$ cat src/rtl/alu_result_fifo.sv
// Capture FIFO for ALU results: tags each pushed result with zero/negative/16-bit-overflow
// flags and presents the oldest entry first-word-fall-through on the Out_* ports.
module alu_result_fifo #(
    parameter int DEPTH = 4,
    parameter int WIDTH = 32
) (
    input  logic                             Clk,
    input  logic                             Rst,
    input  logic                             In_valid,
    output logic                             In_ready,
    input  logic signed [WIDTH-1:0]          Result,
    input  logic [2:0]                       Op_code,
    output logic                             Out_valid,
    input  logic                             Out_ready,
    output logic signed [WIDTH-1:0]          Out_result,
    output logic [2:0]                       Out_op_code,
    output logic                             Out_zero,
    output logic                             Out_neg,
    output logic                             Out_ovf16,
    output logic [$clog2(DEPTH+1)-1:0]       Count
);

    localparam int PW = $clog2(DEPTH);
    localparam int CW = $clog2(DEPTH+1);

    typedef struct packed {
        logic [WIDTH-1:0] res;
        logic [2:0]       op;
        logic             zero;
        logic             neg;
        logic             ovf16;
    } entry_t;

    entry_t          mem_q [DEPTH];
    entry_t          entry_d;
    entry_t          head;
    logic [PW-1:0]   wr_ptr_q, wr_ptr_d;
    logic [PW-1:0]   rd_ptr_q, rd_ptr_d;
    logic [CW-1:0]   count_q, count_d;
    logic            push, pop;
    logic [WIDTH-16:0] upper_bits;

    assign In_ready  = (count_q < CW'(DEPTH)) && !Rst;
    assign Out_valid = (count_q != '0);
    assign push      = In_valid && In_ready;
    assign pop       = Out_valid && Out_ready;

    // Result fits in 16 signed bits only when bits [WIDTH-1:15] are all copies of the sign.
    assign upper_bits    = Result[WIDTH-1:15];
    assign entry_d.res   = Result;
    assign entry_d.op    = Op_code;
    assign entry_d.zero  = (Result == '0);
    assign entry_d.neg   = Result[WIDTH-1];
    assign entry_d.ovf16 = ~((&upper_bits) | ~(|upper_bits));

    assign head        = mem_q[rd_ptr_q];
    assign Out_result  = head.res;
    assign Out_op_code = head.op;
    assign Out_zero    = head.zero;
    assign Out_neg     = head.neg;
    assign Out_ovf16   = head.ovf16;
    assign Count       = count_q;

    // NOTE: combinational next-state logic uses blocking '=' with defaults first so no
    // latch is inferred; the registers below take these values with non-blocking '<='.
    always_comb begin
        wr_ptr_d = wr_ptr_q;
        rd_ptr_d = rd_ptr_q;
        count_d  = count_q;
        if (push) wr_ptr_d = wr_ptr_q + PW'(1);
        if (pop)  rd_ptr_d = rd_ptr_q + PW'(1);
        case ({push, pop})
            2'b10:   count_d = count_q + CW'(1);
            2'b01:   count_d = count_q - CW'(1);
            default: count_d = count_q;
        endcase
    end

    always_ff @(posedge Clk or posedge Rst) begin
        if (Rst) begin
            wr_ptr_q <= '0;
            rd_ptr_q <= '0;
            count_q  <= '0;
            // NOTE: storage is reset too, so the Out_* ports read all-zero after reset
            // rather than stale contents; this costs reset routing on every entry.
            for (int i = 0; i < DEPTH; i++) begin
                mem_q[i] <= '0;
            end
        end else begin
            if (push) mem_q[wr_ptr_q] <= entry_d;
            wr_ptr_q <= wr_ptr_d;
            rd_ptr_q <= rd_ptr_d;
            count_q  <= count_d;
        end
    end

endmodule

$ cat config.mk
export PLATFORM = ihp-sg13g2
export DESIGN_NAME = alu_result_fifo
export DESIGN_NICKNAME = d
export VERILOG_FILES = /design/src/rtl/alu_result_fifo.sv
export SDC_FILE = /design/constraint.sdc
export NUM_CORES = 1
export LEC_CHECK = 0
export BUFFER_PORTS_ARGS = -buffer_cell sg13g2_buf_2
export CAP_MARGIN = 30
export CELL_PAD_IN_SITES_DETAIL_PLACEMENT = 0
export CELL_PAD_IN_SITES_GLOBAL_PLACEMENT = 2
export CORE_UTILIZATION = 40
export CTS_CLUSTER_DIAMETER = 40
export DETAILED_ROUTE_END_ITERATION = 6
export PLACE_DENSITY_LB_ADDON = 0.1
export SETUP_SLACK_MARGIN = 0.02
export SKIP_CTS_REPAIR_TIMING = 1
export SLEW_MARGIN = 25
export SYNTH_ARGS = -nofsm -noshare
export SYNTH_HDL_FRONTEND = slang
export SYNTH_SLANG_ARGS = --single-unit
$ cat constraint.sdc
create_clock -name Clk -period 4 [get_ports Clk]
set_input_delay 0.8 -clock Clk [delete_from_list [all_inputs] [get_ports Clk]]
set_output_delay 0.8 -clock Clk [all_outputs]
set_load 0.05 [all_outputs]
==> After elaboration in Yosys (flattened, before gate mapping) <==
Cells that the tools add are included.
{ "word_totals": {"register_bits": 159, "in_bits": 39, "out_inout_bits": 43, "wordCells": 55} }
{ "classes": {"add_sub_neg": 4, "magnitude_cmp": 4, "n_eq_ne": 2, "muxes": 7, "bitwise": 5, "reduce_logical": 10} }
{ "ops": {"columns": ["cell", "count"], "rows": [
  ["$bwmux 152", 1],
  ["$mux 38", 3],
  ["$bmux 38 s2", 1],
  ["$demux 38 s2", 1],
  ["$logic_not 32->1", 1],
  ["$reduce_and 17->1", 1],
  ["$reduce_or 17->1", 1],
  ["$ge 3x3->1 const B", 2],
  ["$not 2->3", 2],
  ["$pmux 3 s2", 1],
  ["$add 2x1->2 const B", 2],
  ["$logic_and 1x1->1", 4],
  ["$add 3x1->3 const B", 1],
  ["$lt 3x1->1 const B", 1],
  ["$lt 3x3->1 const B", 1],
  ["$reduce_bool 3->1", 1],
  ["$sub 3x1->3 const B", 1],
  ["$eq 2x1->1 const B", 1],
  ["$eq 2x2->1 const B", 1],
  ["$not 1->1", 2],
  ["$reduce_bool 2->1", 1],
  ["$logic_not 1->1", 1],
  ["$or 1x1->1", 1]
]} }

==> Depth between registers and ports, before layout <==
Gate-level depths: netlist (run 1).
{ "logic_depth": {"depth_word": 6, "depth_mapped": 9} }

==> Worst setup path before layout (run 1) <==
Ideal clock, no wire load.
{ "synth_timing": {"path_kind": "reg-to-output", "from": "reg rd_ptr_q[1]", "to": "out Out_result[31]", "t_arrival_ps": 1113, "required_time_ps": 3200, "path_slack_ps": 2087, "path_stages_with_launch": 6, "path_buffers": 4, "path_cell_list": "dfrbpq_1 -> buf_1 -> buf_4 -> buf_2 -> mux4_1 -> buf_1"} }
{ "synth_between": {"elab_chain_cells": 4} }
{ "synth_rtl": {"columns": ["item", "line", "text"], "rows": [
  ["start, declared", "38", "logic [PW-1:0] rd_ptr_q, rd_ptr_d;"],
  ["start signal, assigned", "92", "rd_ptr_q <= rd_ptr_d;"],
  ["$not 2->3 (not written as such)", "56", "assign head = mem_q[rd_ptr_q];"],
  ["$bmux 38 s2", "56", null],
  ["$mux 38 (not written as such) (2 in a row)", "56", null],
  ["end, declared", "15", "output logic signed [WIDTH-1:0] Out_result,"]
]} }
No other way between the ends. The select of a mux whose other input is x is not followed.

==> Worst setup path in the final report (run 1) <==
{ "layout_timing": {"from": "reg rd_ptr_q[1]", "to": "out Out_result[3]"} }
The elaborated chain is that of the path after synthesis.

==> results of run 1 <==
-- worst max path at each step --
stage                     slack [ps]                     from  depth (start not counted)                    end
after global placement          1620                      Rst                          7  mem_q[60]$_DFFE_PP0P_
after CTS                       1360  rd_ptr_q[1]$_DFFE_PP0P_                          4          Out_result[3]
after floorplan                  350                      Rst                          1   Count[0]$_DFFE_PP0P_
after detailed placement        1580                      Rst                          7  mem_q[63]$_DFFE_PP0P_
final                           1400  rd_ptr_q[1]$_DFFE_PP0P_                          4          Out_result[3]
after global routing            1270  rd_ptr_q[0]$_DFFE_PP0P_                          5         Out_result[19]
-- worst max-delay path, cell delays in order (launching register included) --
cell and delay (ps):
dfrbpq_1 400, buf_2 280, buf_1 290, mux4_1 310, buf_2 150
-- synth_stat cells --
| master | n |
|---|---|
| mux4_1 | 37 |
| nor3_1 | 4 |
| o21ai_1 | 8 |
| or2_1 | 1 |
| and4_1 | 4 |
| nand2_1 | 8 |
| nor3_2 | 1 |
| dfrbpq_1 | 155 |
| and3_1 | 1 |
| buf_8 | 5 |
| nor4_2 | 1 |
| buf_1 | 5 |
| a22oi_1 | 1 |
| buf_16 | 6 |
| buf_4 | 8 |
| buf_2 | 7 |
| nor2_1 | 2 |
| nand2b_1 | 2 |
| nand4_1 | 6 |
| a21oi_1 | 1 |
| mux2_1 | 144 |
| inv_1 | 8 |
| nor2b_1 | 1 |
| inv_8 | 1 |
| nand3_1 | 2 |
| nor4_1 | 7 |
| xnor2_1 | 5 |
-- placed cells by master (no fill, tap or decap), drive strengths merged --
master / count
and4: 4
and3: 1
or2: 1
nand4: 6
mux4: 37
mux2: 144
nor2b: 1
nor4: 8
a21oi: 1
xnor2: 5
inv: 14
nand2b: 2
o21ai: 8
nand3: 2
dfrbpq: 155
buf: 185
nand2: 8
a22oi: 1
nor3: 5
nor2: 2
-- sequential cells by signal, summed over array words and instances (netlist names) --
| register | flops |
|---|---|
| mem_q | 148 |
| wr_ptr_q | 2 |
| rd_ptr_q | 2 |
| Count | 3 |
-- kinds of logic (layout without fill, tap and decap cells) --
logic type / after synthesis / after routing
multiplexers: 181 / 181
AND/OR/NAND/NOR: 40 / 40
AO/OA/AOI/OAI: 10 / 10
flip-flops: 155 / 155
buffers and inverters: 40 / 199
XOR/XNOR: 5 / 5
-- layout make-up --
class	instances	area (sq um)
clock inverters	5	27.2
clock buffers	49	1500
flip-flops and latches	155	7590
fillers	1731	16900
inverters	9	61.7
repair buffers	136	1140
multi-input cells	236	4600
-- report_power, final --
part	internal (mW)	switching, mW	total, mW
clock	1.19	0.523	1.71
sequential	3.11	0.272	3.38
combinational	1.02	1.08	2.11
-- layer usage --
metal	wire, um	track usage, %	up-vias
Metal4	30	0	0
Metal3	11500	12.3	11
Metal5	0	0	-
Metal2	11400	15.2	1945
Metal1	-	-	2102
-- per-stage QoR --
step / util (%) / setup slack [ps] / cell area (sq um)
final: 46.9 / 1400 / 14900
after global routing: 46.9 / 1270 / 14900
after CTS: 46.9 / 1360 / 14900
after detailed placement: 42.1 / 1580 / 13400
after global placement: 42.1 / 1620 / 13400
after floorplan: - / 353 / 12900
==> results.md, run 1 <==
- Status: complete, but fails checks
- Failing checks: max-fanout violations
- Reg2Reg Depth: 6
- Yosys cell types: 27
- # port buffers: 81
- Setup_tns: 0 ps
- FP Rows: 47
- Reg2reg setup slack: between 2000 and 2500 ps
- Worst Hold Path Cells: 2
- Number of I/O pins: 82
- Fin crit period: ~2600 ps
- Latest clock arrival within the worst-skew pair: approximately 370 ps
- Tightest Pin Transition: between 500 and 600 ps
- Share of layout cells above drive strength 1: between 20% and 30%
- Post-Route WL: 22900 um
- RSZ-0062 raised after global routing: false
- Syn Inst Count: around 430
- Area Overhead vs Synth: 16.1%
- Post-synthesis xor/xnor area fraction: less than 1%
- First-pass DRT Iterations: 4
- GP Congestion: ~0.51
- Initial core utilization: between 40% and 50%
- Clk_skew: roughly 3.6 ps
- CP Data Arrival Time: 1800 ps
- Avg WL per Cell: 38.8 um
- Count of final max-slew check failures: 0
- Worst r2r dst: mem_q[61]$_DFFE_PP0P_
- Tapcells: 0
- Syn Area/Cell: 29.8 sq um
- Yosys warns: 1
- Post-synthesis cell area: around 0.013 sq mm
- Area share of the largest cell type after synthesis: 59.0%
- Iteration-0 DRC Markers: around 110
- CP startpoint kind: flop
- Residual DRC: 0
- Overall power: roughly 7 mW
- Max Cap Viol: 0
- Cell taking the most area after synthesis: dfrbpq_1
- CP Capture Type: output pin
- Max-fanout violation count: 1
- Routed vias/inst: ~6.9
- Detail Placement HPWL: between 15000 and 20000 um
- Setup CP Type: flop to output pin
- Simple-Gate Fraction of Synth Area: 3.22%
- Routed vias: ~4000
- Sequential-to-total area share from yosys stat: 59.0%
- Main combinational cell family by area after synthesis: multiplexers
- Worst-path maximum fanout: 8
- Grt total ovfl: 0
- Worst hold path class: flop to flop
- ANT nets after route: 0
- Worst ir drop on vdd: ~3300 uV
- CTS tree: done
- Crit share post-route: 65.0%
- F_max: just under 0.4 GHz
- Hold path endpoint: mem_q[2]$_DFFE_PP0P_
- Vias in the first global route: 4679
- Num CTS Buffers: 49
- DIE WIDTH: 214 um
- Hold path startpoint: mem_q[2]$_DFFE_PP0P_
- Largest net degree at the start of global routing: 17
- Power per Cell Area: ~480 mW/mm^2
- Core area: between 0.03 and 0.04 sq mm
- Total GRT Usage: between 6 and 7%
- # setup viols final: 0
- Initial antenna violation count: 0
- Post-synthesis mux area share: between 30% and 40%
- First-pass GRT wire length: between 30000 and 40000 um
- CTS Root Cell: buf_8
- Final Hold Violating Endpoints: 0
- FF-to-FF Start: Count[2]$_DFFE_PP0P_
- Worst EP required: between 3000 and 4000 ps
- Post-synthesis compound-gate area fraction: less than 1%
- CTS H-Tree Depth: 5
- Non-Filler Instances: between 500 and 600
- Syn nets: 470
- CTS Buffer Depth: 3
- Die area: 0.0459 sq mm
- Minimum hold slack: around 290 ps
- NumNets Final: approximately 630
- Reg clk slew, reported paths: about 30 ps
- Die Ht: approximately 210 um
- Placed cell count: 536
- Slew headroom: about 77%
- Ant diodes: 0
- Seq cells post-synth: 155
- Synth top area cells: dfrbpq_1 (59%), mux2_1 (20%), mux4_1 (11%)
- Pleak: about 1200 nW
- CTS sink cnt: 155
No activity file was read; power rests on OpenSTA's default activity.
==> run 2: changes to the inputs <==
- clock period: 4 -> 2.6 ns (I/O delays scaled with it)
==> run 2 against run 1 <==
Compared with the run above: wire length is 0.38% higher; combinational power increased by 55%; flip-flop and latch count unchanged; non-clock buffer count up 8; the flow still finishes with violations (max-fanout violations); cell count increased by 1.4%; sequential share of layout area down 0.34 points; largest power group unchanged; die area unchanged; global-route usage is 0.053 points higher; worst hold slack gained 5.9 ps; power increased by 54%; critical path depth fell by 1; final area increased by 0.68%.
==> results.md, run 2 (synthesized netlist as in run 1, its figures left out) <==
- Overall power: 11.1 mW (+54%)
- FP Rows: 47 (unchanged)
- Sequential Power Share: 46.8% (-0.2 points)
- First-pass GRT wire length: 35100 um (+0.37%)
- Crit-path cells: buf_1 -> mux4_1 -> buf_2
- Num CTS Buffers: 49 (unchanged)
- Worst path bufs/invs: 2 (-1)
- ANT nets after route: 0 (unchanged)
- RSZ-0062 raised after global routing: false
- Comb pwr share: 29.6% (+0.4 points)
- DIE WIDTH: 214 um (unchanged)
- Worst hold path class: flop to flop
- Area Overhead vs Synth: 16.8%
- Commonest non-fill, non-tap cell in the layout: dfrbpq_1
- Number of I/O pins: 82 (unchanged)
- Detail Placement HPWL: 17000 um (+2.9%)
- Die Ht: 214 um (unchanged)
- NetSw: 2.90 mW (+54%)
- Largest register FFs: 148 (unchanged)
- Most flops, register: mem_q
- Slew headroom: 81.4% (+4.4 points)
- Commonest non-fill, non-tap cells in the layout: dfrbpq_1 (155), mux2_1 (144), buf_2 (90), buf_1 (51), mux4_1 (37)
- CTS Root Cell: buf_8
- Slowest CP cell: buf_1
- # setup viols final: 0 (unchanged)
- Routed vias/inst: 6.69 (-2.7%)
- First-pass DRT Iterations: 4 (unchanged)
- Largest net degree at the start of global routing: 17 (unchanged)
- Setup CP Type: flop to output pin
- Max Cap Viol: 0 (unchanged)
- Final Core Density: 47.2% (+0.32 points)
- Clock Power Share: 23.6% (-0.2 points)
- Fin crit period: 2080 ps
- Worst ir drop on vdd: 5680 uV (+70%)
- Grt total ovfl: 0 (unchanged)
- Reg clk slew, reported paths: 20 ps (about the same)
- Worst-path maximum fanout: 8 (unchanged)
- Residual DRC: 0 (unchanged)
- GP Congestion: 0.505 (-0.53%)
- Initial core utilization: 40.4% (unchanged)
- Routed vias: 4002 (-1.4%)
- # port buffers: 81 (unchanged)
- Post-Route WL: 23000 um (+0.38%)
- CTS tree: done
- Sw frac: 26.1% (about the same)
- Iteration-0 DRC Markers: 126 (+17%)
- Minimum hold slack: 293 ps (+5.90 ps)
- Latest clock arrival within the worst-skew pair: 370 ps (about the same)
- CP Data Arrival Time: 1560 ps (-240 ps)
- Clk_skew: 3.53 ps (-0.0732 ps)
- Pint: 8.20 mW (+54%)
- CTS H-Tree Depth: 5 (unchanged)
- Core area: 0.0318 sq mm (unchanged)
- Non-Filler Instances: 598 (+1.4%)
- Final Hold Violating Endpoints: 0 (unchanged)
- NumNets Final: 634 (+1.3%)
- Ant diodes: 0 (unchanged)
- Tapcells: 0 (unchanged)
- Avg WL per Cell: 38.4 um (-0.96%)
- Count of final max-slew check failures: 0 (unchanged)
- FILL cells: 1722 (-0.52%)
- Pleak: 1170 nW (-0.25%)
- CTS Buffer Depth: 3 (unchanged)
- Vias in the first global route: 4747 (+1.5%)
- Initial antenna violation count: 0 (unchanged)
- Crit share post-route: around four fifths
- CP startpoint kind: flop
- Tightest Pin Transition: 467 ps (-110 ps)
- F_max: slightly below 0.5 GHz
- Setup_tns: 0 ps (unchanged)
- Slowest stage delay, CP: 420 ps (+20 ps)
- Placed cell count: 544 (+1.5%)
- CP Capture Type: output pin
- Worst EP required: 2080 ps (-1120 ps)
- Total GRT Usage: 6.87% (+0.053 points)
- Crit path max-delay family: buffers and inverters
- Failing checks: max-fanout violations
- Die area: 0.0459 sq mm (unchanged)
- Power per Cell Area: 738 mW/mm^2 (+53%)
- Max-fanout violation count: 1 (unchanged)
- CTS sink cnt: 155 (unchanged)
- Status: complete, but fails checks
- Share of layout cells above drive strength 1: 24.4% (+1.4 points)
==> run 2: stage by stage <==
stage	area, sq um	setup slack [ps]
final	15000	523
after floorplan	12900	526
after global routing	15000	395
after CTS	15000	451
after global placement	13500	664
after detailed placement	13500	667
==> run 2: power groups by stage <==
stage          clock network, mW  logic [mW]  registers [mW]
2_1_floorplan                  0        2.58            5.10
3_5_place_dp                   0        3.33            5.23
4_1_cts                     2.65        3.35            5.20
3_3_place_gp                   0        3.33            5.21
6_report                    2.62        3.28            5.19
5_1_grt                     2.77        3.49            5.29
==> run 2: area by class of cell <==
class | instances | area, sq um | share of cell area, %
clock buffers | 49 | 1500 | 10.0
multi-input cells | 236 | 4600 | 30.6
repair buffers | 144 | 1240 | 8.25
clock inverters | 5 | 27.2 | 0.181
inverters | 9 | 63.5 | 0.423
flip-flops and latches | 155 | 7590 | 50.5
==> run 2: layer usage <==
layer	global-route usage, %	wire [um]	vias to the layer above
Metal1	-	-	2115
Metal3	12.3	11400	6
Metal2	15.4	11500	1881
Metal5	0	0	-
Metal4	0	36	0
==> run 2: path summary, 6_finish.rpt <==
kind	from	to	slack, ps	cells past startpoint
setup / recovery	rd_ptr_q[1]$_DFFE_PP0P_	Out_result[7]	520	3
hold / removal	mem_q[40]$_DFFE_PP0P_	mem_q[40]$_DFFE_PP0P_	290	2
setup reg to reg	Count[2]$_DFFE_PP0P_	mem_q[23]$_DFFE_PP0P_	1040	6
hold reg to reg	mem_q[40]$_DFFE_PP0P_	mem_q[40]$_DFFE_PP0P_	290	2
max in group asynchronous	Rst	mem_q[60]$_DFFE_PP0P_	1470	5
min in group asynchronous	Rst	Count[2]$_DFFE_PP0P_	430	2
==> run 2: tightest hold or removal path: cells and delay by family (launching register included) <==
family,cells,cell delay [ps]
compound gates,1,40
simple gates,1,40
flops,1,180
==> run 3: changes to the inputs <==
- clock period: 2.6 -> 2 ns (I/O delays scaled with it)
==> run 3 against run 2 <==
Compared with the run above: critical path type unchanged; final area increased by 0.93%; critical path depth unchanged; clock skew about the same; clock power increased by 30%; the flow still finishes with violations (max-fanout violations); cell count increased by 0.17%; power increased by 31%; die area unchanged; worst hold slack got worse by 43 ps; flip-flop and latch count unchanged.
==> results.md, run 3 (synthesized netlist as in run 1, its figures left out) <==
- Initial core utilization: 40.4% (unchanged)
- Hold path startpoint: Op_code[1]
- Share of layout cells above drive strength 1: 25.7% (+1.3 points)
- Commonest non-fill, non-tap cells in the layout: dfrbpq_1 (155), mux2_1 (144), buf_2 (88), buf_1 (44), buf_8 (41)
- Ant diodes: 0 (unchanged)
- CP Data Arrival Time: 1410 ps (-150 ps)
- Placed cell count: 545 (+0.18%)
- FILL cells: 1697 (-1.5%)
- Max-fanout violation count: 1 (unchanged)
- Count of final max-slew check failures: 0 (unchanged)
- First-pass GRT wire length: 35100 um (about the same)
- Routed vias/inst: 6.73 (+0.53%)
- # setup viols final: 0 (unchanged)
- Largest register FFs: 148 (unchanged)
- CTS tree: done
- Slew headroom: 83.8% (+2.4 points)
- Clk_skew: 3.80 ps (+0.275 ps)
- Status: complete, but fails checks
- Crit share post-route: around nine tenths
- Final Core Density: 47.7% (+0.44 points)
- First-pass DRT Iterations: 4 (unchanged)
- Overall power: 14.5 mW (+31%)
- Pleak: 1170 nW (about the same)
- Most flops, register: mem_q
- Residual DRC: 0 (unchanged)
- Commonest non-fill, non-tap cell in the layout: dfrbpq_1
- Max Cap Viol: 0 (unchanged)
- # port buffers: 81 (unchanged)
- ANT nets after route: 0 (unchanged)
- Reg clk slew, reported paths: 30 ps (about the same)
- NumNets Final: 635 (+0.16%)
- Worst ir drop on vdd: 6630 uV (+17%)
- CP Launch Point: rd_ptr_q[0]$_DFFE_PP0P_
- Detail Placement HPWL: 16700 um (-2.1%)
- Setup_tns: 0 ps (unchanged)
- Number of I/O pins: 82 (unchanged)
- Finished Cell Area: 0.0152 sq mm (+0.93%)
- CTS Buffer Depth: 3 (unchanged)
- Largest net degree at the start of global routing: 17 (unchanged)
- Avg WL per Cell: 38.2 um (-0.57%)
- Num CTS Buffers: 49 (unchanged)
- Die Ht: 214 um (unchanged)
- F_max: between 0.5 and 0.6 GHz
- Worst hold path class: input port to flop
- Fin worst setup slack: 188 ps (-335 ps)
- Core area: 0.0318 sq mm (unchanged)
- Fin crit period: roughly 1800 ps
- Tightest Pin Transition: 406 ps (-61.3 ps)
- CTS Root Cell: buf_8
- Non-Filler Instances: 599 (+0.17%)
- Die area: 0.0459 sq mm (unchanged)
- GP Congestion: 0.506 (+0.16%)
- Iteration-0 DRC Markers: 102 (-19%)
- Latest clock arrival within the worst-skew pair: 370 ps (about the same)
- Setup CP Type: flop to output pin
- CTS sink cnt: 155 (unchanged)
- Routed vias: 4030 (+0.70%)
- CTS H-Tree Depth: 5 (unchanged)
- Tapcells: 0 (unchanged)
- Power per Cell Area: 955 mW/mm^2 (+29%)
- Area Overhead vs Synth: 17.9%
- Worst-path maximum fanout: 7 (-1)
- Initial antenna violation count: 0 (unchanged)
- Cell Area, Placed: 0.0136 sq mm (+1.0%)
- DIE WIDTH: 214 um (unchanged)
- Vias in the first global route: 4758 (+0.23%)
- FP Rows: 47 (unchanged)
- Post-Route WL: 22900 um (-0.40%)
- Grt total ovfl: 0 (unchanged)
- Minimum hold slack: 251 ps (-42.7 ps)
- Pre-CTS setup slack: 370 ps (-298 ps)
- Total GRT Usage: 6.83% (-0.036 points)
- Worst EP required: 1600 ps (-480 ps)
- CP Capture Type: output pin
- FF-to-FF Start: Count[2]$_DFFE_PP0P_
- Final Hold Violating Endpoints: 0 (unchanged)
- Failing checks: max-fanout violations
- RSZ-0062 raised after global routing: false
- CP startpoint kind: flop
[run 3: cell count changes in the layout (fill, tap and decap cells not counted), sizes merged]
cell / previous run / this run
buf: 193 / 194
[run 3: report_power, final]
part / internal, mW / switching [mW] / total (mW)
clock: 2.38 / 1.04 / 3.41
sequential: 6.22 / 0.530 / 6.75
combinational: 2.12 / 2.21 / 4.32
[run 3: final timing paths]
path	slack, ps	cells after the start	to
worst max-delay path	190	3	Out_op_code[2]
worst min-delay path	250	2	mem_q[80]$_DFFE_PP0P_
worst max register to register	590	6	mem_q[58]$_DFFE_PP0P_
worst min register to register	290	2	mem_q[40]$_DFFE_PP0P_
max in group asynchronous	1140	4	mem_q[109]$_DFFE_PP0P_
min in group asynchronous	320	2	mem_q[5]$_DFFE_PP0P_
[run 3: critical path: stages, from the launching register on]
cell and delay (ps):
dfrbpq_1 320, buf_1 280, mux4_1 300, buf_2 150
[run 3: routing by layer]
| layer | vias to the layer above | GRT usage, % | routed length, um |
|---|---|---|---|
| Metal5 | - | 0 | 0 |
| Metal4 | 0 | 0 | 49 |
| Metal3 | 8 | 12.1 | 11200 |
| Metal2 | 1899 | 15.5 | 11700 |
| Metal1 | 2123 | - | - |
[run 3: final cells by class]
cell class                      count  area [sq um]  share of cell area [%]
Timing Repair Buffer              145          1380                    9.09
Sequential cell                   155          7590                    50.1
Clock buffer                       49          1500                    9.92
Multi-Input combinational cell    236          4600                    30.3
Clock inverter                      5          27.2                   0.179
Inverter                            9          63.5                   0.419
